### src/rtl/axi_mst_pkg.sv
// Shared types and constants for the multi-channel AXI-lite master arbiter.
package axi_mst_pkg;

  localparam int unsigned STATE_W    = 2;
  localparam int unsigned MAX_NUM_CH = 8;

  typedef enum logic [STATE_W-1:0] {
    IDLE      = 2'd0,
    REQ       = 2'd1,
    DONE_WAIT = 2'd2,
    BACKOFF   = 2'd3
  } mst_state_e;

endpackage

### src/rtl/rr_arbiter.sv
// Combinational round-robin arbiter: searches upward starting one past ptr_i.
module rr_arbiter #(
  parameter int unsigned N  = 2,
  parameter int unsigned IW = (N > 1) ? $clog2(N) : 1
) (
  input  logic [N-1:0]  req_i,
  input  logic [IW-1:0] ptr_i,
  output logic [N-1:0]  gnt_oh_o,
  output logic [IW-1:0] gnt_idx_o,
  output logic          gnt_vld_o
);

  logic [IW-1:0] cand;

  always_comb begin
    gnt_oh_o  = '0;
    gnt_idx_o = '0;
    gnt_vld_o = 1'b0;
    cand      = '0;
    for (int unsigned k = 1; k <= N; k++) begin
      cand = IW'((32'(ptr_i) + k) % N);
      if (!gnt_vld_o && req_i[cand]) begin
        gnt_vld_o       = 1'b1;
        gnt_idx_o       = cand;
        gnt_oh_o[cand]  = 1'b1;
      end
    end
  end

endmodule

### src/rtl/axi_lite_mst_arb.sv
// Arbitrates NUM_CH pulse-driven register requesters onto one AXI-lite master
// (IPIF) command port, with rearbitrate retry and a transaction watchdog.
module axi_lite_mst_arb
  import axi_mst_pkg::*;
#(
  parameter int unsigned NUM_CH = 2,
  parameter int unsigned ADDR_W = 32,
  parameter int unsigned DATA_W = 32,
  parameter int unsigned WDT_W  = 28
) (
  input  logic                           axi_clk,
  input  logic                           rst_n,
  input  logic [NUM_CH*ADDR_W-1:0]       ch_addr,
  input  logic [NUM_CH*DATA_W-1:0]       ch_wr_data,
  input  logic [NUM_CH*(DATA_W/8)-1:0]   ch_be,
  input  logic [NUM_CH-1:0]              ch_rd_go,
  input  logic [NUM_CH-1:0]              ch_wr_go,
  output logic [DATA_W-1:0]              ch_rd_data,
  output logic [NUM_CH-1:0]              ch_rd_done,
  output logic [NUM_CH-1:0]              ch_wr_done,
  output logic [NUM_CH-1:0]              ch_error,
  output logic [NUM_CH-1:0]              ch_timeout,
  output logic                           IP2Bus_MstRd_Req,
  output logic                           IP2Bus_MstWr_Req,
  output logic [ADDR_W-1:0]              IP2Bus_Mst_Addr,
  output logic [DATA_W/8-1:0]            IP2Bus_Mst_BE,
  output logic [DATA_W-1:0]              IP2Bus_MstWr_d,
  output logic                           IP2Bus_Mst_Lock,
  output logic                           IP2Bus_Mst_Reset,
  input  logic                           Bus2IP_Mst_CmdAck,
  input  logic                           Bus2IP_Mst_Cmplt,
  input  logic                           Bus2IP_Mst_Error,
  input  logic                           Bus2IP_Mst_Rearbitrate,
  input  logic                           Bus2IP_Mst_Timeout,
  input  logic [DATA_W-1:0]              Bus2IP_MstRd_d,
  input  logic                           Bus2IP_MstRd_src_rdy_n,
  input  logic                           Bus2IP_MstWr_dst_rdy_n
);

  localparam int unsigned BE_W  = DATA_W / 8;
  localparam int unsigned IDX_W = (NUM_CH > 1) ? $clog2(NUM_CH) : 1;

  mst_state_e         state_q, state_d;
  logic [NUM_CH-1:0]  pend_q, pend_d;
  logic [NUM_CH-1:0]  pend_wr_q, pend_wr_d;
  logic [IDX_W-1:0]   ptr_q, ptr_d;
  logic [IDX_W-1:0]   gnt_q, gnt_d;
  logic               dir_wr_q, dir_wr_d;
  logic [ADDR_W-1:0]  addr_q, addr_d;
  logic [DATA_W-1:0]  wdata_q, wdata_d;
  logic [BE_W-1:0]    be_q, be_d;
  logic [WDT_W-1:0]   wdt_q, wdt_d;
  logic [DATA_W-1:0]  rd_data_q, rd_data_d;
  logic [NUM_CH-1:0]  rd_done_q, rd_done_d;
  logic [NUM_CH-1:0]  wr_done_q, wr_done_d;
  logic [NUM_CH-1:0]  err_q, err_d;
  logic [NUM_CH-1:0]  tmo_q, tmo_d;
  logic               rd_req_q, rd_req_d;
  logic               wr_req_q, wr_req_d;

  logic [ADDR_W-1:0]  addr_arr  [NUM_CH];
  logic [DATA_W-1:0]  wdata_arr [NUM_CH];
  logic [BE_W-1:0]    be_arr    [NUM_CH];

  logic [NUM_CH-1:0]  arb_oh_unused;
  logic [IDX_W-1:0]   arb_idx;
  logic               arb_vld;
  logic               wdt_expire_c;
  logic               bus_err_c;
  logic               unused_c;

  for (genvar gi = 0; gi < NUM_CH; gi++) begin : g_unpack
    assign addr_arr[gi]  = ch_addr[gi*ADDR_W +: ADDR_W];
    assign wdata_arr[gi] = ch_wr_data[gi*DATA_W +: DATA_W];
    assign be_arr[gi]    = ch_be[gi*BE_W +: BE_W];
  end

  rr_arbiter #(
    .N  (NUM_CH),
    .IW (IDX_W)
  ) u_rr_arbiter (
    .req_i     (pend_q),
    .ptr_i     (ptr_q),
    .gnt_oh_o  (arb_oh_unused),
    .gnt_idx_o (arb_idx),
    .gnt_vld_o (arb_vld)
  );

  assign wdt_expire_c = (state_q != IDLE) && (wdt_q == {WDT_W{1'b1}});
  assign bus_err_c    = Bus2IP_Mst_Error | Bus2IP_Mst_Timeout;
  assign unused_c     = Bus2IP_MstWr_dst_rdy_n ^ (^arb_oh_unused);

  // Next-state, request queuing and completion pulses
  always_comb begin
    state_d   = state_q;
    pend_d    = pend_q;
    pend_wr_d = pend_wr_q;
    ptr_d     = ptr_q;
    gnt_d     = gnt_q;
    dir_wr_d  = dir_wr_q;
    addr_d    = addr_q;
    wdata_d   = wdata_q;
    be_d      = be_q;
    rd_data_d = rd_data_q;
    wdt_d     = '0;
    rd_done_d = '0;
    wr_done_d = '0;
    err_d     = '0;
    tmo_d     = '0;

    if (state_q == IDLE) begin
      if (arb_vld) begin
        ptr_d           = arb_idx;
        gnt_d           = arb_idx;
        dir_wr_d        = pend_wr_q[arb_idx];
        addr_d          = addr_arr[arb_idx];
        wdata_d         = wdata_arr[arb_idx];
        be_d            = be_arr[arb_idx];
        pend_d[arb_idx] = 1'b0;
        state_d         = REQ;
      end
    end else begin
      wdt_d = wdt_q + WDT_W'(1);
      if (bus_err_c) begin
        err_d[gnt_q] = 1'b1;
        state_d      = IDLE;
        wdt_d        = '0;
      end else if (wdt_expire_c) begin
        err_d[gnt_q] = 1'b1;
        tmo_d[gnt_q] = 1'b1;
        state_d      = IDLE;
        wdt_d        = '0;
      end else begin
        case (state_q)
          REQ: begin
            if (Bus2IP_Mst_CmdAck) begin
              state_d = DONE_WAIT;
            end else if (Bus2IP_Mst_Rearbitrate) begin
              state_d = BACKOFF;
            end
          end
          BACKOFF: state_d = REQ;
          DONE_WAIT: begin
            if (Bus2IP_Mst_Cmplt) begin
              if (dir_wr_q) begin
                wr_done_d[gnt_q] = 1'b1;
                state_d          = IDLE;
              end else if (!Bus2IP_MstRd_src_rdy_n) begin
                rd_done_d[gnt_q] = 1'b1;
                rd_data_d        = Bus2IP_MstRd_d;
                state_d          = IDLE;
              end
            end
          end
          default: state_d = IDLE;
        endcase
      end
    end

    // A go is dropped while the channel is already queued or in flight
    for (int i = 0; i < NUM_CH; i++) begin
      if ((ch_rd_go[i] | ch_wr_go[i]) && !pend_q[i] &&
          !((state_q != IDLE) && (gnt_q == IDX_W'(i)))) begin
        pend_d[i]    = 1'b1;
        pend_wr_d[i] = ch_wr_go[i] & ~ch_rd_go[i];
      end
    end

    rd_req_d = (state_d == REQ) && !dir_wr_d;
    wr_req_d = (state_d == REQ) && dir_wr_d;
  end

  always_ff @(posedge axi_clk or negedge rst_n) begin
    if (!rst_n) begin
      state_q   <= IDLE;
      pend_q    <= '0;
      pend_wr_q <= '0;
      ptr_q     <= IDX_W'(NUM_CH - 1);
      gnt_q     <= '0;
      dir_wr_q  <= 1'b0;
      addr_q    <= '0;
      wdata_q   <= '0;
      be_q      <= '0;
      wdt_q     <= '0;
      rd_data_q <= '0;
      rd_done_q <= '0;
      wr_done_q <= '0;
      err_q     <= '0;
      tmo_q     <= '0;
      rd_req_q  <= 1'b0;
      wr_req_q  <= 1'b0;
    end else begin
      state_q   <= state_d;
      pend_q    <= pend_d;
      pend_wr_q <= pend_wr_d;
      ptr_q     <= ptr_d;
      gnt_q     <= gnt_d;
      dir_wr_q  <= dir_wr_d;
      addr_q    <= addr_d;
      wdata_q   <= wdata_d;
      be_q      <= be_d;
      wdt_q     <= wdt_d;
      rd_data_q <= rd_data_d;
      rd_done_q <= rd_done_d;
      wr_done_q <= wr_done_d;
      err_q     <= err_d;
      tmo_q     <= tmo_d;
      rd_req_q  <= rd_req_d;
      wr_req_q  <= wr_req_d;
    end
  end

  assign ch_rd_data       = rd_data_q;
  assign ch_rd_done       = rd_done_q;
  assign ch_wr_done       = wr_done_q;
  assign ch_error         = err_q;
  assign ch_timeout       = tmo_q;
  assign IP2Bus_MstRd_Req = rd_req_q;
  assign IP2Bus_MstWr_Req = wr_req_q;
  assign IP2Bus_Mst_Addr  = addr_q;
  assign IP2Bus_Mst_BE    = be_q;
  assign IP2Bus_MstWr_d   = wdata_q;
  assign IP2Bus_Mst_Lock  = 1'b0;
  assign IP2Bus_Mst_Reset = ~rst_n | Bus2IP_Mst_Error | wdt_expire_c;

endmodule

### config.mk
export PLATFORM = asap7
export DESIGN_NAME = axi_lite_mst_arb
export DESIGN_NICKNAME = d
export VERILOG_FILES = /design/src/rtl/axi_mst_pkg.sv /design/src/rtl/rr_arbiter.sv /design/src/rtl/axi_lite_mst_arb.sv
export SDC_FILE = /design/constraint.sdc
export NUM_CORES = 1
export LEC_CHECK = 0
export ABC_AREA = 1
export BUFFER_PORTS_ARGS = -buffer_cell BUFx2_ASAP7_75t_R
export CORE_ASPECT_RATIO = 2
export CORE_MARGIN = 1
export CORE_UTILIZATION = 40
export CORNER = WC
export CTS_BUF_LIST = BUFx8_ASAP7_75t_R
export CTS_CLUSTER_SIZE = 30
export DETAILED_ROUTE_END_ITERATION = 7
export MAX_ROUTING_LAYER = M5
export PLACE_DENSITY = 0.65
export SYNTH_ARGS = -nofsm -noshare
export SYNTH_HDL_FRONTEND = slang
export SYNTH_SLANG_ARGS = --single-unit
### constraint.sdc
# times in ps, capacitances in fF
create_clock -name axi_clk -period 535 [get_ports axi_clk]
set_clock_uncertainty 5 [all_clocks]
set_input_delay 107 -clock axi_clk [delete_from_list [all_inputs] [get_ports axi_clk]]
set_output_delay 107 -clock axi_clk [all_outputs]
set_load 2 [all_outputs]
### asap7_excerpts/config.mk
# From asap7/config.mk (excerpt)
# A value set with ?= is a default, which the design's own settings replace.
export DONT_USE_CELLS          = *x1p*_ASAP7* *xp*_ASAP7*
export DONT_USE_CELLS          += SDF* ICG*
export IO_PLACER_H             ?= M4
export IO_PLACER_V             ?= M5
export PLACE_DENSITY ?= 0.60
export MIN_ROUTING_LAYER       ?= M2
export MIN_CLK_ROUTING_LAYER   ?= M4
export MAX_ROUTING_LAYER       ?= M7
### asap7_excerpts/tech.lef
# From asap7/lef/asap7_tech_1x_201209.lef (excerpt)
LAYER M1
  TYPE ROUTING ;
  DIRECTION VERTICAL ;
  PITCH 0.036 ;
  WIDTH 0.018 ;
END M1
LAYER M2
  TYPE ROUTING ;
  DIRECTION HORIZONTAL ;
  WIDTH 0.018 ;
  PITCH 0.045 0.036 ;
END M2
LAYER M3
  TYPE ROUTING ;
  DIRECTION VERTICAL ;
  PITCH 0.036 ;
  WIDTH 0.018 ;
END M3
LAYER M4
  TYPE ROUTING ;
  DIRECTION HORIZONTAL ;
  PITCH 0.048 ;
  WIDTH 0.024 ;
END M4
LAYER M5
  TYPE ROUTING ;
  DIRECTION VERTICAL ;
  PITCH 0.048 ;
  WIDTH 0.024 ;
END M5
LAYER M6
  TYPE ROUTING ;
  DIRECTION HORIZONTAL ;
  PITCH 0.064 ;
  WIDTH 0.032 ;
END M6
LAYER M7
  TYPE ROUTING ;
  DIRECTION VERTICAL ;
  PITCH 0.064 ;
  WIDTH 0.032 ;
  TYPE ROUTING ;
  DIRECTION VERTICAL ;
END M7
# From asap7/lef/asap7sc7p5t_28_R_1x_220121a.lef (excerpt)
SITE asap7sc7p5t
  CLASS CORE ;
  SIZE 0.054 BY 0.270 ;
END asap7sc7p5t
### asap7_excerpts/setRC.tcl
# From asap7/setRC.tcl (excerpt)
# kohm/um and fF/um, for estimates until the routed wires are extracted.
set_layer_rc -layer M2 -resistance 4.62311E-02 -capacitance 1.84542E-01
set_layer_rc -layer M3 -resistance 3.63251E-02 -capacitance 1.53955E-01
set_layer_rc -layer M4 -resistance 2.03083E-02 -capacitance 1.89434E-01
set_layer_rc -layer M5 -resistance 1.93005E-02 -capacitance 1.71593E-01
set_layer_rc -layer M6 -resistance 1.18619E-02 -capacitance 1.76146E-01
set_layer_rc -layer M7 -resistance 1.25311E-02 -capacitance 1.47030E-01
set_wire_rc -signal -resistance 3.23151E-02 -capacitance 1.73323E-01
set_wire_rc -clock -resistance 5.13971E-02 -capacitance 1.44549E-01
### asap7_excerpts/cells.lib
/* Excerpt of the cell library that the flow read, with its values unchanged. Cells: for some kinds
   of gate, the type with the most total area after synthesis of run 1. Some cells of the worst
   setup path after layout of run 1 are included. Delay tables are given for some arcs of that path,
   cut to the rows and columns near its slews and loads. Further tables are examples, with their
   first few index points only. All files have the units and conditions of the first. Other cells,
   attributes and tables are omitted. */
/* asap7/lib/NLDM/asap7sc7p5t_AO_RVT_SS_nldm_211120.lib.gz */
library (asap7sc7p5t_AO_RVT_SS_nldm_211120) {
  delay_model : table_lookup;
  capacitive_load_unit (1,ff);
  leakage_power_unit : "1pW";
  time_unit : "1ps";
  voltage_unit : "1V";
  nom_temperature : 100;
  nom_voltage : 0.63;
  operating_conditions (PVT_0P63V_100C) {
    process : 1;
    temperature : 100;
    voltage : 0.63;
  }
  cell (AO21x1_ASAP7_75t_R) {
    area : 0.08748;
    leakage_power () {
      value : 1595.57;
    }
    pin (Y) {
      direction : output;
      function : "(A1 * A2) + (B)";
      max_capacitance : 46.08;
    }
    pin (A1) {
      direction : input;
      capacitance : 0.514506;
    }
    pin (A2) {
      direction : input;
      capacitance : 0.528252;
    }
    pin (B) {
      direction : input;
      capacitance : 0.529141;
    }
  }
}
/* asap7/lib/NLDM/asap7sc7p5t_INVBUF_RVT_SS_nldm_220122.lib.gz */
library (asap7sc7p5t_INVBUF_RVT_SS_nldm_211120) {
  cell (INVx1_ASAP7_75t_R) {
    area : 0.04374;
    leakage_power () {
      value : 707.158;
    }
    pin (Y) {
      direction : output;
      function : "!A";
      max_capacitance : 46.08;
    }
    pin (A) {
      direction : input;
      capacitance : 0.578766;
    }
  }
}
/* asap7/lib/NLDM/asap7sc7p5t_OA_RVT_SS_nldm_211120.lib.gz */
library (asap7sc7p5t_OA_RVT_SS_nldm_211120) {
  cell (OA21x2_ASAP7_75t_R) {
    area : 0.10206;
    leakage_power () {
      value : 2495.68;
    }
    pin (Y) {
      direction : output;
      function : "(A1 * B) + (A2 * B)";
      max_capacitance : 92.16;
    }
    pin (A1) {
      direction : input;
      capacitance : 0.513005;
    }
    pin (A2) {
      direction : input;
      capacitance : 0.542924;
    }
    pin (B) {
      direction : input;
      capacitance : 0.531608;
    }
  }
}
/* asap7/lib/NLDM/asap7sc7p5t_SEQ_RVT_SS_nldm_220123.lib */
library (asap7sc7p5t_SEQ_RVT_SS_nldm_220123) {
  lu_table_template (delay_template_7x7) {
    variable_1 : input_net_transition;
    variable_2 : total_output_net_capacitance;
  }
  power_lut_template (passive_power_template_7x1) {
    variable_1 : input_transition_time;
  }
  cell (DFFASRHQNx1_ASAP7_75t_R) {
    area : 0.37908;
    leakage_power () {
      value : 4004.39;
    }
    pin (QN) {
      direction : output;
      function : "IQN";
      max_capacitance : 46.08;
      timing () {
        related_pin : "CLK";
        timing_sense : non_unate;
        timing_type : rising_edge;
        cell_rise (delay_template_7x7) {
          index_1 ("20, 40");
          index_2 ("0.72, 1.44, 2.88");
          values ( \
            "80.9714, 89.1247, 102.605", \
            "87.9139, 96.0466, 109.524" \
          );
        }
      }
    }
    pin (CLK) {
      direction : input;
      capacitance : 0.433982;
      internal_power () {
        when : "(!D * !RESETN * !SETN * !QN)";
        rise_power (passive_power_template_7x1) {
          index_1 ("5, 10, 20");
          values ( \
            "0.212268, 0.210696, 0.208206" \
          );
        }
      }
    }
    pin (D) {
      direction : input;
      capacitance : 0.527811;
    }
    pin (RESETN) {
      direction : input;
      capacitance : 0.704025;
    }
    pin (SETN) {
      direction : input;
      capacitance : 1.02641;
    }
    ff (IQN,IQNN) {
      clear : "!SETN";
      clocked_on : "CLK";
      next_state : "!D";
      preset : "!RESETN";
    }
  }
}
/* asap7/lib/NLDM/asap7sc7p5t_SIMPLE_RVT_SS_nldm_211120.lib.gz */
library (asap7sc7p5t_SIMPLE_RVT_SS_nldm_211120) {
  lu_table_template (delay_template_7x7_x1) {
    variable_1 : input_net_transition;
    variable_2 : total_output_net_capacitance;
  }
  cell (AND3x1_ASAP7_75t_R) {
    area : 0.08748;
    pin (Y) {
      direction : output;
      function : "(A * B * C)";
      max_capacitance : 46.08;
      timing () {
        related_pin : "A";
        timing_sense : positive_unate;
        timing_type : combinational;
        cell_fall (delay_template_7x7_x1) {
          index_1 ("10, 20, 40");
          index_2 ("0.72, 1.44");
          values ( \
            "22.1466, 26.0418", \
            "25.5733, 29.5653", \
            "31.5268, 35.6471" \
          );
        }
      }
    }
    pin (A) {
      direction : input;
      capacitance : 0.548668;
    }
    pin (B) {
      direction : input;
      capacitance : 0.511133;
    }
    pin (C) {
      direction : input;
      capacitance : 0.510343;
    }
  }
  cell (NAND2x1_ASAP7_75t_R) {
    area : 0.08748;
    pin (Y) {
      direction : output;
      function : "(!A) + (!B)";
      max_capacitance : 46.08;
      timing () {
        related_pin : "B";
        timing_sense : negative_unate;
        timing_type : combinational;
        cell_rise (delay_template_7x7_x1) {
          index_1 ("10, 20, 40");
          index_2 ("1.44, 2.88, 5.76");
          values ( \
            "18.9133, 28.3629, 46.9443", \
            "22.3197, 31.8669, 50.5575", \
            "29.3877, 39.2225, 57.8283" \
          );
        }
      }
    }
    pin (A) {
      direction : input;
      capacitance : 0.924899;
    }
    pin (B) {
      direction : input;
      capacitance : 0.924444;
    }
  }
  cell (NAND3x1_ASAP7_75t_R) {
    area : 0.16038;
    leakage_power () {
      value : 1108.92;
    }
    pin (Y) {
      direction : output;
      function : "(!A) + (!B) + (!C)";
      max_capacitance : 46.08;
    }
    pin (A) {
      direction : input;
      capacitance : 1.2053;
    }
    pin (B) {
      direction : input;
      capacitance : 1.17111;
    }
    pin (C) {
      direction : input;
      capacitance : 1.11928;
    }
  }
  cell (NOR2x2_ASAP7_75t_R) {
    area : 0.1458;
    pin (Y) {
      direction : output;
      function : "(!A * !B)";
      max_capacitance : 92.16;
      timing () {
        related_pin : "B";
        timing_sense : negative_unate;
        timing_type : combinational;
        cell_fall (delay_template_7x7_x1) {
          index_1 ("10, 20, 40");
          index_2 ("1.44, 2.88");
          values ( \
            "12.0117, 15.7406", \
            "15.6109, 19.4243", \
            "20.764, 25.9905" \
          );
        }
      }
    }
    pin (A) {
      direction : input;
      capacitance : 1.81013;
    }
    pin (B) {
      direction : input;
      capacitance : 1.92722;
    }
  }
  cell (OR3x1_ASAP7_75t_R) {
    area : 0.08748;
    pin (Y) {
      direction : output;
      function : "(A) + (B) + (C)";
      max_capacitance : 46.08;
      timing () {
        related_pin : "A";
        timing_sense : positive_unate;
        timing_type : combinational;
        cell_fall (delay_template_7x7_x1) {
          index_1 ("10, 20");
          index_2 ("0.72, 1.44");
          values ( \
            "41.0128, 46.5391", \
            "43.2267, 48.7517" \
          );
        }
      }
    }
    pin (A) {
      direction : input;
      capacitance : 0.549179;
    }
    pin (B) {
      direction : input;
      capacitance : 0.510903;
    }
    pin (C) {
      direction : input;
      capacitance : 0.511424;
    }
  }
}
Word level (Yosys, flattened, before mapping)

Cells that the tools add are included.

Register bits: 147
Input port bits: 181
Output and inout port bits: 112
Logic and storage cells: 141

Add/sub/neg operators: 3
Order comparisons: 7
Equality and inequality tests: 5
Multiplexer cells: 60
Bitwise gates (word level): 19
Reductions and logical operators: 28

Operators by type and width:

| kind                                                                         | number |
|---|---|
| 32-bit two-way mux                                                           | 6 |
| 28-bit two-way mux                                                           | 3 |
| 2-bit two-way mux                                                            | 29 |
| 28-bit by 1-bit adder with 28-bit output, second input constant              | 1 |
| 28-bit equality test, second input constant                                  | 1 |
| 1-bit two-way mux                                                            | 16 |
| 1-bit logical AND                                                            | 12 |
| 4-bit two-way mux                                                            | 3 |
| 2-bit nonzero test                                                           | 5 |
| 1-bit NOT                                                                    | 9 |
| 1-bit by 2-bit less-than comparator with 1-bit output, second input constant | 4 |
| 7-bit AND reduction                                                          | 1 |
| 1-bit zero test                                                              | 6 |
| 2-bit case mux with 3 select lines                                           | 1 |
| 2-bit AND reduction                                                          | 3 |
| 1-bit OR                                                                     | 5 |
| 2-bit by 1-bit equality test with 1-bit output, second input constant        | 2 |
| 2-bit equality test, second input constant                                   | 2 |
| 1-bit adder, second input constant                                           | 2 |
| 1-bit AND                                                                    | 2 |
| 2-bit AND                                                                    | 1 |
| 1-bit demux with 1-bit select                                                | 2 |
| 1-bit >= comparator, second input constant                                   | 2 |
| 2-bit >= comparator, second input constant                                   | 1 |
| other kinds (3)                                                              | 3 |

Longest topological paths before layout

Gate-level depths: netlist of run 1.

Word-level depth: 16
Mapped depth: 10
Gate-level depth less buffers: 9

Hierarchy

Synthesis of run 1 repeated with hierarchy kept, for this count alone.

Cell total of the unflattened synthesis: 727
Area, all modules: 108.329 um2

Modules (own cells, without submodules):

| module           | instances | cells each | area an instance (um2) | sequential area each (um2) |
|---|---|---|---|---|
| axi_lite_mst_arb | 1         | 720        | 107.702                | 55.725 |
| rr_arbiter       | 1         | 7          | 0.627                  | 0.000 |

Worst setup path before layout of run 1

No wires, ideal clock.

Kind: register -> register
Start point: register wdt_q[0]
End point: register wdt_q[27]
Setup time: 37.1 ps
Arrival time: 427.3 ps
Setup slack: 65.5 ps
Cell stages (with the launch flop): 10
Buffers on the path: 1
Clock period less this slack: 469.5 ps
Cell sequence: DFFASRHQNx1 NOR2x2 NAND2x2 NOR2x2 NAND2x2 NOR2x2 AOI21x1 NAND2x2 BUFx6f AOI21x1

Longest elaborated chain between the ends: 5

Ends and longest elaborated chain:

| element                                                                                          | RTL line                | text |
|---|---|---|
| start, declared                                                                                  | axi_lite_mst_arb.sv:52  | `logic [WDT_W-1:0] wdt_q, wdt_d;` |
| start signal, assigned                                                                           | axi_lite_mst_arb.sv:202 | `wdt_q <= wdt_d;` |
| parallel branches: the longest is 2 deep, another holds 28-bit by 1-bit adder with 28-bit output | n/a                     |  |
| 28-bit two-way mux *                                                                             | axi_lite_mst_arb.sv:128 | `end else if (wdt_expire_c) begin` |
| 28-bit two-way mux *                                                                             | axi_lite_mst_arb.sv:124 | `if (bus_err_c) begin` |
| 28-bit two-way mux *                                                                             | axi_lite_mst_arb.sv:111 | `if (state_q == IDLE) begin` |
| net wdt_d[27]                                                                                    | axi_lite_mst_arb.sv:52  |  |

Mark *: on every way through the listed nets, which the timed path passes.
A chain may end at the register's enable or synchronous reset.

Worst setup path in the final report of run 1

Start point: register wdt_q[6]
End point: output port IP2Bus_Mst_Reset

Longest elaborated chain between the ends: 3

Ends and longest elaborated chain:

| element              | RTL line                | text |
|---|---|---|
| 28-bit equality test | axi_lite_mst_arb.sv:89  | `assign wdt_expire_c = (state_q != IDLE) && (wdt_q == {WDT_W{1'b1}});` |
| 1-bit logical AND    | axi_lite_mst_arb.sv:89  |  |
| 1-bit OR             | axi_lite_mst_arb.sv:224 | `assign IP2Bus_Mst_Reset = ~rst_n \| Bus2IP_Mst_Error \| wdt_expire_c;` |
| end, declared        | axi_lite_mst_arb.sv:29  | `output logic IP2Bus_Mst_Reset,` |

No other way between the ends.

Cells and area after synthesis of run 1, for the excerpt's cell types

Instances and area:

| cell type                     | number | total area (um2) |
|---|---|---|
| DFFASRHQNx1                   | 147    | 55.725 |
| AO21x1                        | 145    | 12.685 |
| OA21x2                        | 71     | 7.246 |
| INVx1                         | 151    | 6.605 |
| NAND3x1                       | 33     | 5.293 |
| NAND2x1                       | 33     | 2.887 |
| AND3x1                        | 24     | 2.100 |
| OR3x1                         | 13     | 1.137 |
| NOR2x2                        | 4      | 0.583 |
| types not in the excerpt (22) | 185    | 20.208 |
| total                         | 806    | 114.468 |

Slew, load and delay along the final worst setup path of run 1

With extracted wires. A load is pins plus wire; the timer also models wire resistance, so a delay can differ from the table's value at that load.

Kind: register -> output
Launch clock arrival: 91.0 ps

Arc by arc:

| cell type   | pins      | transitions  | wire delay to the input (ps) | slew at the input (ps) | load (fF) | cell delay (ps) |
|---|---|---|---|---|---|---|
| DFFASRHQNx1 | CLK to QN | rise to rise | 0.0                          | 22.6                   | 1.73      | 92.6 |
| NOR2x1      | B to Y    | rise to fall | 0.2                          | 46.0                   | 1.68      | 28.6 |
| NAND2x1     | B to Y    | fall to rise | 0.2                          | 30.8                   | 2.51      | 33.2 |
| NOR2x2      | A to Y    | rise to fall | 0.2                          | 47.3                   | 2.75      | 29.6 |
| NAND2x2     | A to Y    | fall to rise | 0.4                          | 28.9                   | 2.78      | 27.8 |
| NOR2x2      | B to Y    | rise to fall | 0.3                          | 32.6                   | 1.19      | 18.0 |
| AND3x1      | A to Y    | fall to fall | 0.1                          | 16.0                   | 1.22      | 26.8 |
| OR3x1       | A to Y    | fall to fall | 0.2                          | 17.9                   | 0.65      | 42.2 |
| BUFx3       | A to Y    | fall to fall | 0.1                          | 17.8                   | 2.63      | 31.9 |

Arrival time: 424.0 ps
Data required time: 423.0 ps
Setup slack: -1.0 ps

==> results of run 1 <==
==> what timing repair did <==
| action | in CTS | in global routing |
|---|---|---|
| setup buffers | 32 | 2 |
| setup endpoints to repair | 1 | 1 |
| gates resized for setup | 1 | 2 |
| pin swaps | 11 | 4 |
| hold buffers | 0 | 0 |
==> cells by family after synthesis <==
logic type / count (synthesis) / synth area share
buf+inv: 200 / 0.0950
compound gates: 261 / 0.220
xor+xnor: 8 / 0.0112
flops: 147 / 0.487
other cells: 2 / 0.000764
simple gates: 188 / 0.186
==> cell usage after synthesis (all sizes together) <==
| master | n |
|---|---|
| OAI21 | 38 |
| AOI21 | 5 |
| NOR3 | 3 |
| NAND3 | 33 |
| DFFASRHQN | 147 |
| AO21 | 145 |
| NOR2 | 41 |
| XOR2 | 2 |
| AND3 | 24 |
| NAND2 | 66 |
| OA211 | 1 |
| BUF | 48 |
| INV | 152 |
| OR2 | 2 |
| TIELO | 1 |
| OR3 | 13 |
| OR4 | 1 |
| OA21 | 71 |
| OA22 | 1 |
| AND2 | 5 |
| TIEHI | 1 |
| XNOR2 | 6 |
==> layer usage <==
metal	part of all wire	global-route usage
M2	0.35	0.187
M3	0.49	0.186
M6	0	-
M5	0.059	0.0402
M4	0.10	0.0412
M7	0	-
==> state kept, by name (all words and copies together) (netlist names) <==
| signal | count |
|---|---|
| ch_rd_done | 2 |
| IP2Bus_MstRd_Req | 1 |
| wdt_q | 28 |
| pend_q | 2 |
| state_q | 2 |
| ch_wr_done | 2 |
| ch_error | 2 |
| ch_rd_data | 32 |
| pend_wr_q | 2 |
| IP2Bus_Mst_Addr | 32 |
| dir_wr_q | 1 |
| gnt_q | 1 |
| IP2Bus_MstWr_d | 32 |
| IP2Bus_Mst_BE | 4 |
| ch_timeout | 2 |
| IP2Bus_MstWr_Req | 1 |
| ptr_q | 1 |
==> metrics by stage <==
step / setup TNS [ps] / cell area (um^2) / worst slack, ps / hold WS (ps) / util
after global placement: 0 / 146 / 31.0 / 78.8 / 0.514
final: -0.953 / 152 / -0.953 / 5.82 / 0.536
after floorplan: 0 / 121 / 65.5 / 59.2 / -
after CTS: -12.4 / 152 / -12.4 / 4.03 / 0.536
after global routing: -22.1 / 152 / -22.1 / 0.982 / 0.536
after detailed placement: 0 / 146 / 25.5 / 80.4 / 0.514
==> cell type report <==
type                       count  area, um^2  area share
tap                          176        5.13      0.0337
inverter                     152        6.75      0.0444
clock inverter                10       0.583     0.00384
multi-input combinational    457        47.8       0.314
timing repair buffer         349        26.3       0.173
clock buffer                  19        3.32      0.0219
sequential                   147        55.7       0.366
tie                          148        6.47      0.0426
==> where the power goes <==
group	internal, W	leakage, nW	switching [W]	total [W]
sequential	0.000329	325	0.0000259	0.000355
clock	0.0000977	69.8	0.0000860	0.000184
combinational	0.000320	1090	0.000327	0.000648
total	0.000747	1490	0.000439	0.00119
==> final timing paths <==
kind	cells after the start	end	slack, ps
worst max-delay path	8	IP2Bus_Mst_Reset	-1
min in group axi_clk	3	ch_rd_data[12]$_DFFE_PN0P_	46
worst max register to register	11	ch_rd_data[31]$_DFFE_PN0P_	27
worst min register to register	1	wdt_q[27]$_DFF_PN0_	80
worst min-delay path	1	IP2Bus_MstWr_d[1]$_DFFE_PN0P_	6
max in group asynchronous	2	ptr_q$_DFFE_PN1P_	275
==> worst max-delay path, delay by kind of cell, from the launching register on <==
kind | cells | cell delay (ps)
flip-flops | 1 | 93
AND/OR/NAND/NOR | 7 | 206
buffers and inverters | 1 | 32
==> flow_metrics.py, run 1 <==
metrics = {
    "sta": {
        "period_share": 1.00,
        "tightestPinTransition_ps": 276,
        "rsz0062_at_grt": "yes",
        "setup_ws_ps": -0.953,
        "setup_viol": 1,
        "hold_viol": 0,
        "slew_headroom": 0.139,
        "timing.fmax_ghz": 1.87,
        "slew_violations": 0,
        "fin_crit_ps": 536,
    },
    "clocking": {
        "cts_tree": "built",
        "clockBufferDepth": 2,
        "htree_levels": 4,
        "clk_pin_slew_ps": 23,
        "cts_root_buffer": "BUFx8",
        "cts_made_buffers": 17,
        "clk_latency_ps": 91,
        "clock-sinks": 147,
    },
    "floorplanning": {
        "coreArea_um2": 284,
        "die_area_um2": 362,
        "initial_utilization": 0.404,
        "std_cell_rows": 88,
        "die_h_um": 25.9,
        "die_x_um": 14.0,
        "ios": 293,
    },
    "finish": {
        "fill_cells": 1606,
        "final_common_cell": "BUFx2",
        "nNetsFinal": 1453,
        "area_growth_pct": 32.8,
        "final_cell_mix": "BUFx2 (331), INVx1 (153), DFFASRHQNx1 (147), TIEHIx1 (147), AO21x1 (144)",
        "antenna_cells": 0,
        "drive_gt1_frac": 0.393,
        "fin_cells": 1458,
    },
    "global_route": {
        "grt_pass1_wl_mm": 4.20,
        "grt_pass1_vias": 8476,
        "grt_max_degree": 81,
        "grt_usage": 0.120,
        "grt_overflow_total": 0,
    },
    "drt": {
        "drt-pass1-iter-count": 4,
        "finalWirelength_mm": 2.67,
        "routedWlPerCell_um": 1.83,
        "drtIter0Drc": 143,
        "viasPerCell": 5.82,
        "dr_wl_m3_mm": 1.30,
        "wl_m2_um": 933,
        "drtAntennaViolNets": 0,
        "wl_m4_um": 276,
        "vias": 8482,
        "drcViolationCount": 0,
    },
    "critical_path": {
        "crit_start": "wdt_q[6]$_DFF_PN0_",
        "startpoint_type": "register",
        "rr_startpoint": "wdt_q[8]$_DFF_PN0_",
        "crit_path_top_delay_cell": "DFFASRHQNx1",
        "crit_path_cell_trace": "NOR2x1 > NAND2x1 > NOR2x2 > NAND2x2 > NOR2x2 > AND3x1 > OR3x1 > BUFx3",
        "crit_fanout": 2,
        "worstSetupPathType": "reg -> out",
        "slowest_delay_ps": 93,
        "required_ps": 423,
        "arrival_ps": 424,
        "cp-end-kind": "primary output",
        "cpMostUsedCell": "NOR2x2",
    },
    "power": {
        "power.leakage_nw": 1490,
        "p_per_area_nw_per_um2": 7810,
        "totalPowerFinal_w": 0.00119,
        "peakVddDrop_mv": 2.67,
    },
    "synthesis": {
        "ys_warn_count": 1,
        "ys_seq_elements": 147,
        "synth_cell_type_count": 31,
        "netlist_instances": 806,
        "ys_top_cells_by_area": "DFFASRHQNx1 (49%), AO21x1 (11%), OA21x2 (6.3%)",
        "avgSynthCellArea_um2": 0.142,
        "synth_top_area_cell": "DFFASRHQNx1",
        "synthesis.area_um2": 114,
        "synth.yosys.seq_area_share": 0.487,
        "synth_top_area_share": 0.487,
    },
    "hold_path": {
        "hold_class": "in -> async",
    },
    "place": {
        "numPortBuffers": 290,
        "hpwlAfterDp_mm": 2.10,
        "place_inst": 1395,
        "gp_congestion": 0.609,
    },
    "status": {
        "status": "complete, but fails checks",
        "violations": "negative setup slack",
    },
    "job": {
        "cap_viol_max_count": 0,
    },
}
Power figures use the tool's default switching activity.
==> run 2: changes to the inputs <==
PLACE_DENSITY = 0.66   (was 0.65)
SYNTH_HIERARCHICAL = 1   (was default)
SYNTH_MINIMUM_KEEP_SIZE = 0   (was default)
==> flow_metrics.py, run 2 <==
metrics = {
    "status": {
        "status": "complete, but fails checks",
        "violations": "negative setup slack",
    },
    "critical_path": {
        "required_ps": 423,
        "crit_path_top_delay_cell": "DFFASRHQNx1",
        "rr_startpoint": "wdt_q[6]$_DFF_PN0_",
        "worstSetupPathType": "reg -> out",
        "r2r_cells": 11,
        "cp-end-kind": "primary output",
        "startpoint_type": "register",
        "cpMostUsedCell": "NOR2x1",
        "arrival_ps": 424,
        "crit_fanout": 2,
        "rr_endpoint": "ch_rd_data[1]$_DFFE_PN0P_",
        "crit_path_cell_trace": "NOR2x1 > NAND2x1 > NOR2x1 > NAND2x2 > NOR2x2 > AND3x1 > OR3x1 > BUFx3",
        "rrSetupSlack_ps": 24,
        "slowest_delay_ps": 94,
    },
    "clocking": {
        "htree_levels": 4,
        "clockBufferDepth": 2,
        "clk_pin_slew_ps": 25,
        "cts_made_buffers": 17,
        "cts_root_buffer": "BUFx8",
        "clk_latency_ps": 92,
        "cts_tree": "built",
        "clock-sinks": 147,
    },
    "finish": {
        "antenna_cells": 0,
        "final_common_cell": "BUFx2",
        "drive_gt1_frac": 0.328,
        "fill_cells": 1464,
        "nNetsFinal": 1371,
        "final_cell_mix": "BUFx2 (324), INVx1 (153), DFFASRHQNx1 (147), TIEHIx1 (147), NOR2x1 (105)",
        "area_growth_pct": 35.4,
        "design_area_um2": 146,
        "fin_cells": 1373,
    },
    "sta": {
        "slew_headroom": 0.116,
        "fin_crit_ps": 536,
        "setup_ws_ps": -0.794,
        "tightestPinTransition_ps": 283,
        "setup_viol": 1,
        "timing.fmax_ghz": 1.87,
        "period_share": 1.00,
        "rsz0062_at_grt": "yes",
        "hold_viol": 0,
        "slew_violations": 0,
        "final.setup.tns_ps": -0.794,
    },
    "power": {
        "power.leakage_nw": 1340,
        "p_int_w": 0.000629,
        "p_per_area_nw_per_um2": 7160,
        "switching_share": 0.399,
        "clkPwrFrac": 0.188,
        "peakVddDrop_mv": 3.01,
        "p_sw_w": 0.000418,
        "pwr-share-comb": 0.461,
        "totalPowerFinal_w": 0.00105,
        "power_frac_seq": 0.351,
    },
    "place": {
        "numPortBuffers": 290,
        "post-place-ws_ps": 33.8,
        "post_dp_cell_area_um2": 140,
        "gp_congestion": 0.628,
        "hpwlAfterDp_mm": 2.00,
        "place_inst": 1316,
    },
    "synthesis": {
        "synthesis.area_um2": 108,
        "ys_warn_count": 33,
        "avgSynthCellArea_um2": 0.149,
        "netlist_instances": 724,
    },
    "drt": {
        "drt-pass1-iter-count": 4,
        "drtIter0Drc": 224,
        "vias": 8191,
        "drcViolationCount": 0,
        "routedWlPerCell_um": 1.93,
        "viasPerCell": 5.97,
        "drtAntennaViolNets": 0,
        "finalWirelength_mm": 2.65,
    },
    "floorplanning": {
        "die_h_um": 25.2,
        "die_x_um": 13.6,
        "coreArea_um2": 265,
        "die_area_um2": 344,
        "initial_utilization": 0.408,
        "ios": 293,
        "std_cell_rows": 85,
    },
    "global_route": {
        "grt_pass1_wl_mm": 4.05,
        "grt_pass1_vias": 7949,
        "grt_usage": 0.123,
        "grt_overflow_total": 0,
        "grt_max_degree": 85,
    },
    "hold_path": {
        "hold_class": "in -> async",
    },
    "job": {
        "cap_viol_max_count": 0,
    },
}
run 2: what timing repair did:
| action | 4_1_cts | 5_1_grt |
|---|---|---|
| pin swaps | 8 | 0 |
| hold buffers | 0 | 4 |
| endpoints found under the hold margin | 0 | 4 |
| setup endpoints to repair | 1 | 18 |
| resized for setup | 1 | 2 |
| setup buffers | 20 | 1 |
run 2: critical path: cells and delay by family, from the launching register on:
kind / cells / cell delay, ps
buffers and inverters: 1 / 31
DFF: 1 / 94
and+or+nand+nor: 7 / 205
run 2: cell type report:
class                           instances  area (um^2)  area share
Sequential cell                       147         55.7       0.381
Multi-Input combinational cell        380         42.2       0.288
Timing Repair Buffer                  341         26.0       0.177
Inverter                              155         6.87      0.0469
Tie cell                              148         6.47      0.0442
Tap cell                              170         4.96      0.0339
Clock buffer                           18         3.15      0.0215
Clock inverter                         14         1.11     0.00757
run 2: power by group through the flow:
| stage | clock [W] | sequential [W] | combinational [W] |
|---|---|---|---|
| 5_1_grt | 0.000208 | 0.000373 | 0.000512 |
| 2_1_floorplan | 0 | 0.000365 | 0.000354 |
| 6_report | 0.000197 | 0.000368 | 0.000483 |
| 3_3_place_gp | 0 | 0.000372 | 0.000484 |
| 3_5_place_dp | 0 | 0.000371 | 0.000487 |
| 4_1_cts | 0.000201 | 0.000369 | 0.000487 |
run 2: how the worst max path moves through the flow:
stage                              from                         end  slack [ps]  depth (start not counted)
floorplan            wdt_q[0]$_DFF_PN0_  ch_rd_data[10]$_DFFE_PN0P_          49                         11
global placement     wdt_q[0]$_DFF_PN0_   ch_rd_data[1]$_DFFE_PN0P_          38                         10
detailed placement   wdt_q[0]$_DFF_PN0_   ch_rd_data[1]$_DFFE_PN0P_          34                         10
CTS                  wdt_q[9]$_DFF_PN0_            IP2Bus_Mst_Reset          -7                          8
global route        wdt_q[10]$_DFF_PN0_            IP2Bus_Mst_Reset         -19                          8
finish              wdt_q[10]$_DFF_PN0_            IP2Bus_Mst_Reset        -0.8                          8
run 2: metal layers:
layer  track usage  up-vias  wire, um
M7               -        -         0
M6               -        0         0
M5          0.0329        0       112
M4          0.0560      121       350
M3           0.191      602      1320
M2           0.185     4355       870
M1               -     3113         -
run 2: per-stage QoR:
step / hold WS, ps / util
finish: 27.1 / 0.552
global route: 20.9 / 0.552
CTS: 2.43 / 0.550
detailed placement: 80.5 / 0.528
global placement: 79.3 / 0.528
floorplan: 59.2 / -
==> run 3: changes to the inputs <==
ABC_AREA = 0   (was 1)
BUFFER_PORTS_ARGS = -buffer_cell BUFx4_ASAP7_75t_R   (was -buffer_cell BUFx2_ASAP7_75t_R)
CTS_CLUSTER_DIAMETER = 5   (was default)
PLACE_DENSITY = 0.65   (was 0.66)
==> flow_metrics.py, run 3 <==
metrics = {
    "clocking": {
        "htree_levels": 4,
        "cts_made_buffers": 17,
        "cts_tree": "built",
        "clk_latency_ps": 91,
        "clk_pin_slew_ps": 24,
        "clock-sinks": 147,
        "cts_root_buffer": "BUFx8",
        "clockBufferDepth": 2,
    },
    "finish": {
        "nNetsFinal": 1418,
        "antenna_cells": 0,
        "fin_cells": 1425,
        "area_growth_pct": 39.0,
        "final_cell_mix": "BUFx4 (288), INVx1 (194), DFFASRHQNx1 (147), TIEHIx1 (147), AOI21x1 (104)",
        "multi_input_area_um2": 45.0,
        "design_area_um2": 158,
        "fill_cells": 1524,
        "final_common_cell": "BUFx4",
        "drive_gt1_frac": 0.372,
        "seq_area_um2": 55.7,
    },
    "sta": {
        "period_share": 1.06,
        "slew_headroom": 0.389,
        "rsz0062_at_grt": "yes",
        "setup_ws_ps": -34.0,
        "hold_viol": 0,
        "setup_viol": 1,
        "whs_ps": 6.63,
        "slew_violations": 0,
        "timing.fmax_ghz": 1.76,
        "fin_crit_ps": 569,
        "tightestPinTransition_ps": 195,
    },
    "critical_path": {
        "required_ps": 423,
        "cp-end-kind": "primary output",
        "crit_fanout": 2,
        "worstSetupPathType": "reg -> out",
        "rrSetupSlack_ps": 12,
        "startpoint_type": "register",
        "arrival_ps": 457,
    },
    "drt": {
        "drtIter0Drc": 175,
        "drtAntennaViolNets": 0,
        "wl_m4_um": 343,
        "finalWirelength_mm": 2.67,
        "routedWlPerCell_um": 1.87,
        "dr_wl_m3_mm": 1.14,
        "viasPerCell": 6.04,
        "vias": 8610,
        "drcViolationCount": 0,
        "drt-pass1-iter-count": 4,
        "wl_m2_mm": 1.12,
    },
    "hold_path": {
        "hold_class": "in -> async",
    },
    "place": {
        "numPortBuffers": 290,
        "post_dp_cell_area_um2": 153,
        "hpwlAfterDp_mm": 2.07,
        "gp_congestion": 0.641,
        "place_inst": 1387,
    },
    "floorplanning": {
        "initial_utilization": 0.403,
        "die_area_um2": 360,
        "die_x_um": 13.9,
        "ios": 293,
        "die_h_um": 25.8,
        "std_cell_rows": 88,
        "coreArea_um2": 282,
    },
    "synthesis": {
        "synthesis.area_um2": 114,
        "ys_warn_count": 33,
        "netlist_instances": 806,
        "avgSynthCellArea_um2": 0.141,
    },
    "status": {
        "violations": "negative setup slack",
        "status": "complete, but fails checks",
    },
    "power": {
        "peakVddDrop_mv": 2.48,
        "totalPowerFinal_w": 0.00123,
        "p_per_area_nw_per_um2": 7760,
        "power.leakage_nw": 1590,
    },
    "job": {
        "cap_viol_max_count": 0,
    },
    "global_route": {
        "grt_usage": 0.118,
        "grt_max_degree": 63,
        "grt_pass1_wl_mm": 4.21,
        "grt_overflow_total": 0,
        "grt_pass1_vias": 8088,
    },
}
[run 3: path summary, 6_finish.rpt]
kind | cells after the start | end | start
setup / recovery | 6 | IP2Bus_Mst_Reset | wdt_q[22]$_DFF_PN0_
max in group asynchronous | 2 | ptr_q$_DFFE_PN1P_ | rst_n
setup reg to reg | 8 | ch_rd_data[9]$_DFFE_PN0P_ | wdt_q[22]$_DFF_PN0_
hold / removal | 1 | IP2Bus_Mst_Addr[3]$_DFFE_PN0P_ | rst_n
hold reg to reg | 1 | IP2Bus_MstWr_d[16]$_DFFE_PN0P_ | IP2Bus_MstWr_d[16]$_DFFE_PN0P_
min in group axi_clk | 3 | ch_rd_data[13]$_DFFE_PN0P_ | Bus2IP_MstRd_d[13]
[run 3: power by group]
part           internal, W  total (W)  switching (W)
clock network    0.0000973   0.000194      0.0000969
logic             0.000308   0.000620       0.000311
registers         0.000350   0.000412      0.0000612
[run 3: layout make-up]
cell class,count,area share
repair buffers,325,0.209
flip-flops and latches,147,0.353
clock inverters,13,0.00664
tie cells,148,0.0410
inverters,195,0.0541
well taps,176,0.0325
multi-input cells,403,0.285
clock buffers,18,0.0199
[run 3: timing repair]
action,4_1_cts,5_1_grt
setup endpoints to repair,1,28
gates resized for setup,2,2
setup buffers,6,1
hold buffers,0,0
pin swaps,6,2
[run 3: worst max-delay path, stage by stage, from the launching register on]
cell and delay [ps]:
DFFASRHQNx1 95, OR4x1 69, OR5x1 74, NOR3x1 28, AND3x1 44, OR3x1 29
BUFx6f 26
[run 3: through the flow]
| step | setup TNS, ps | setup slack (ps) | utilization |
|---|---|---|---|
| 2_1_floorplan | 0 | 4.82 | - |
| 3_3_place_gp | 0 | 17.8 | 0.543 |
| 3_5_place_dp | 0 | 14.4 | 0.543 |
| 4_1_cts | -39.4 | -39.4 | 0.560 |
| 5_1_grt | -54.7 | -53.5 | 0.560 |
| 6_report | -34.0 | -34.0 | 0.560 |
[run 3: per-layer routing]
layer	GRT usage	up-vias	part of all wire
M3	0.159	580	0.43
M6	-	0	0
M4	0.0443	73	0.13
M1	-	3309	-
M2	0.225	4648	0.42
M5	0.0225	0	0.024
M7	-	-	0
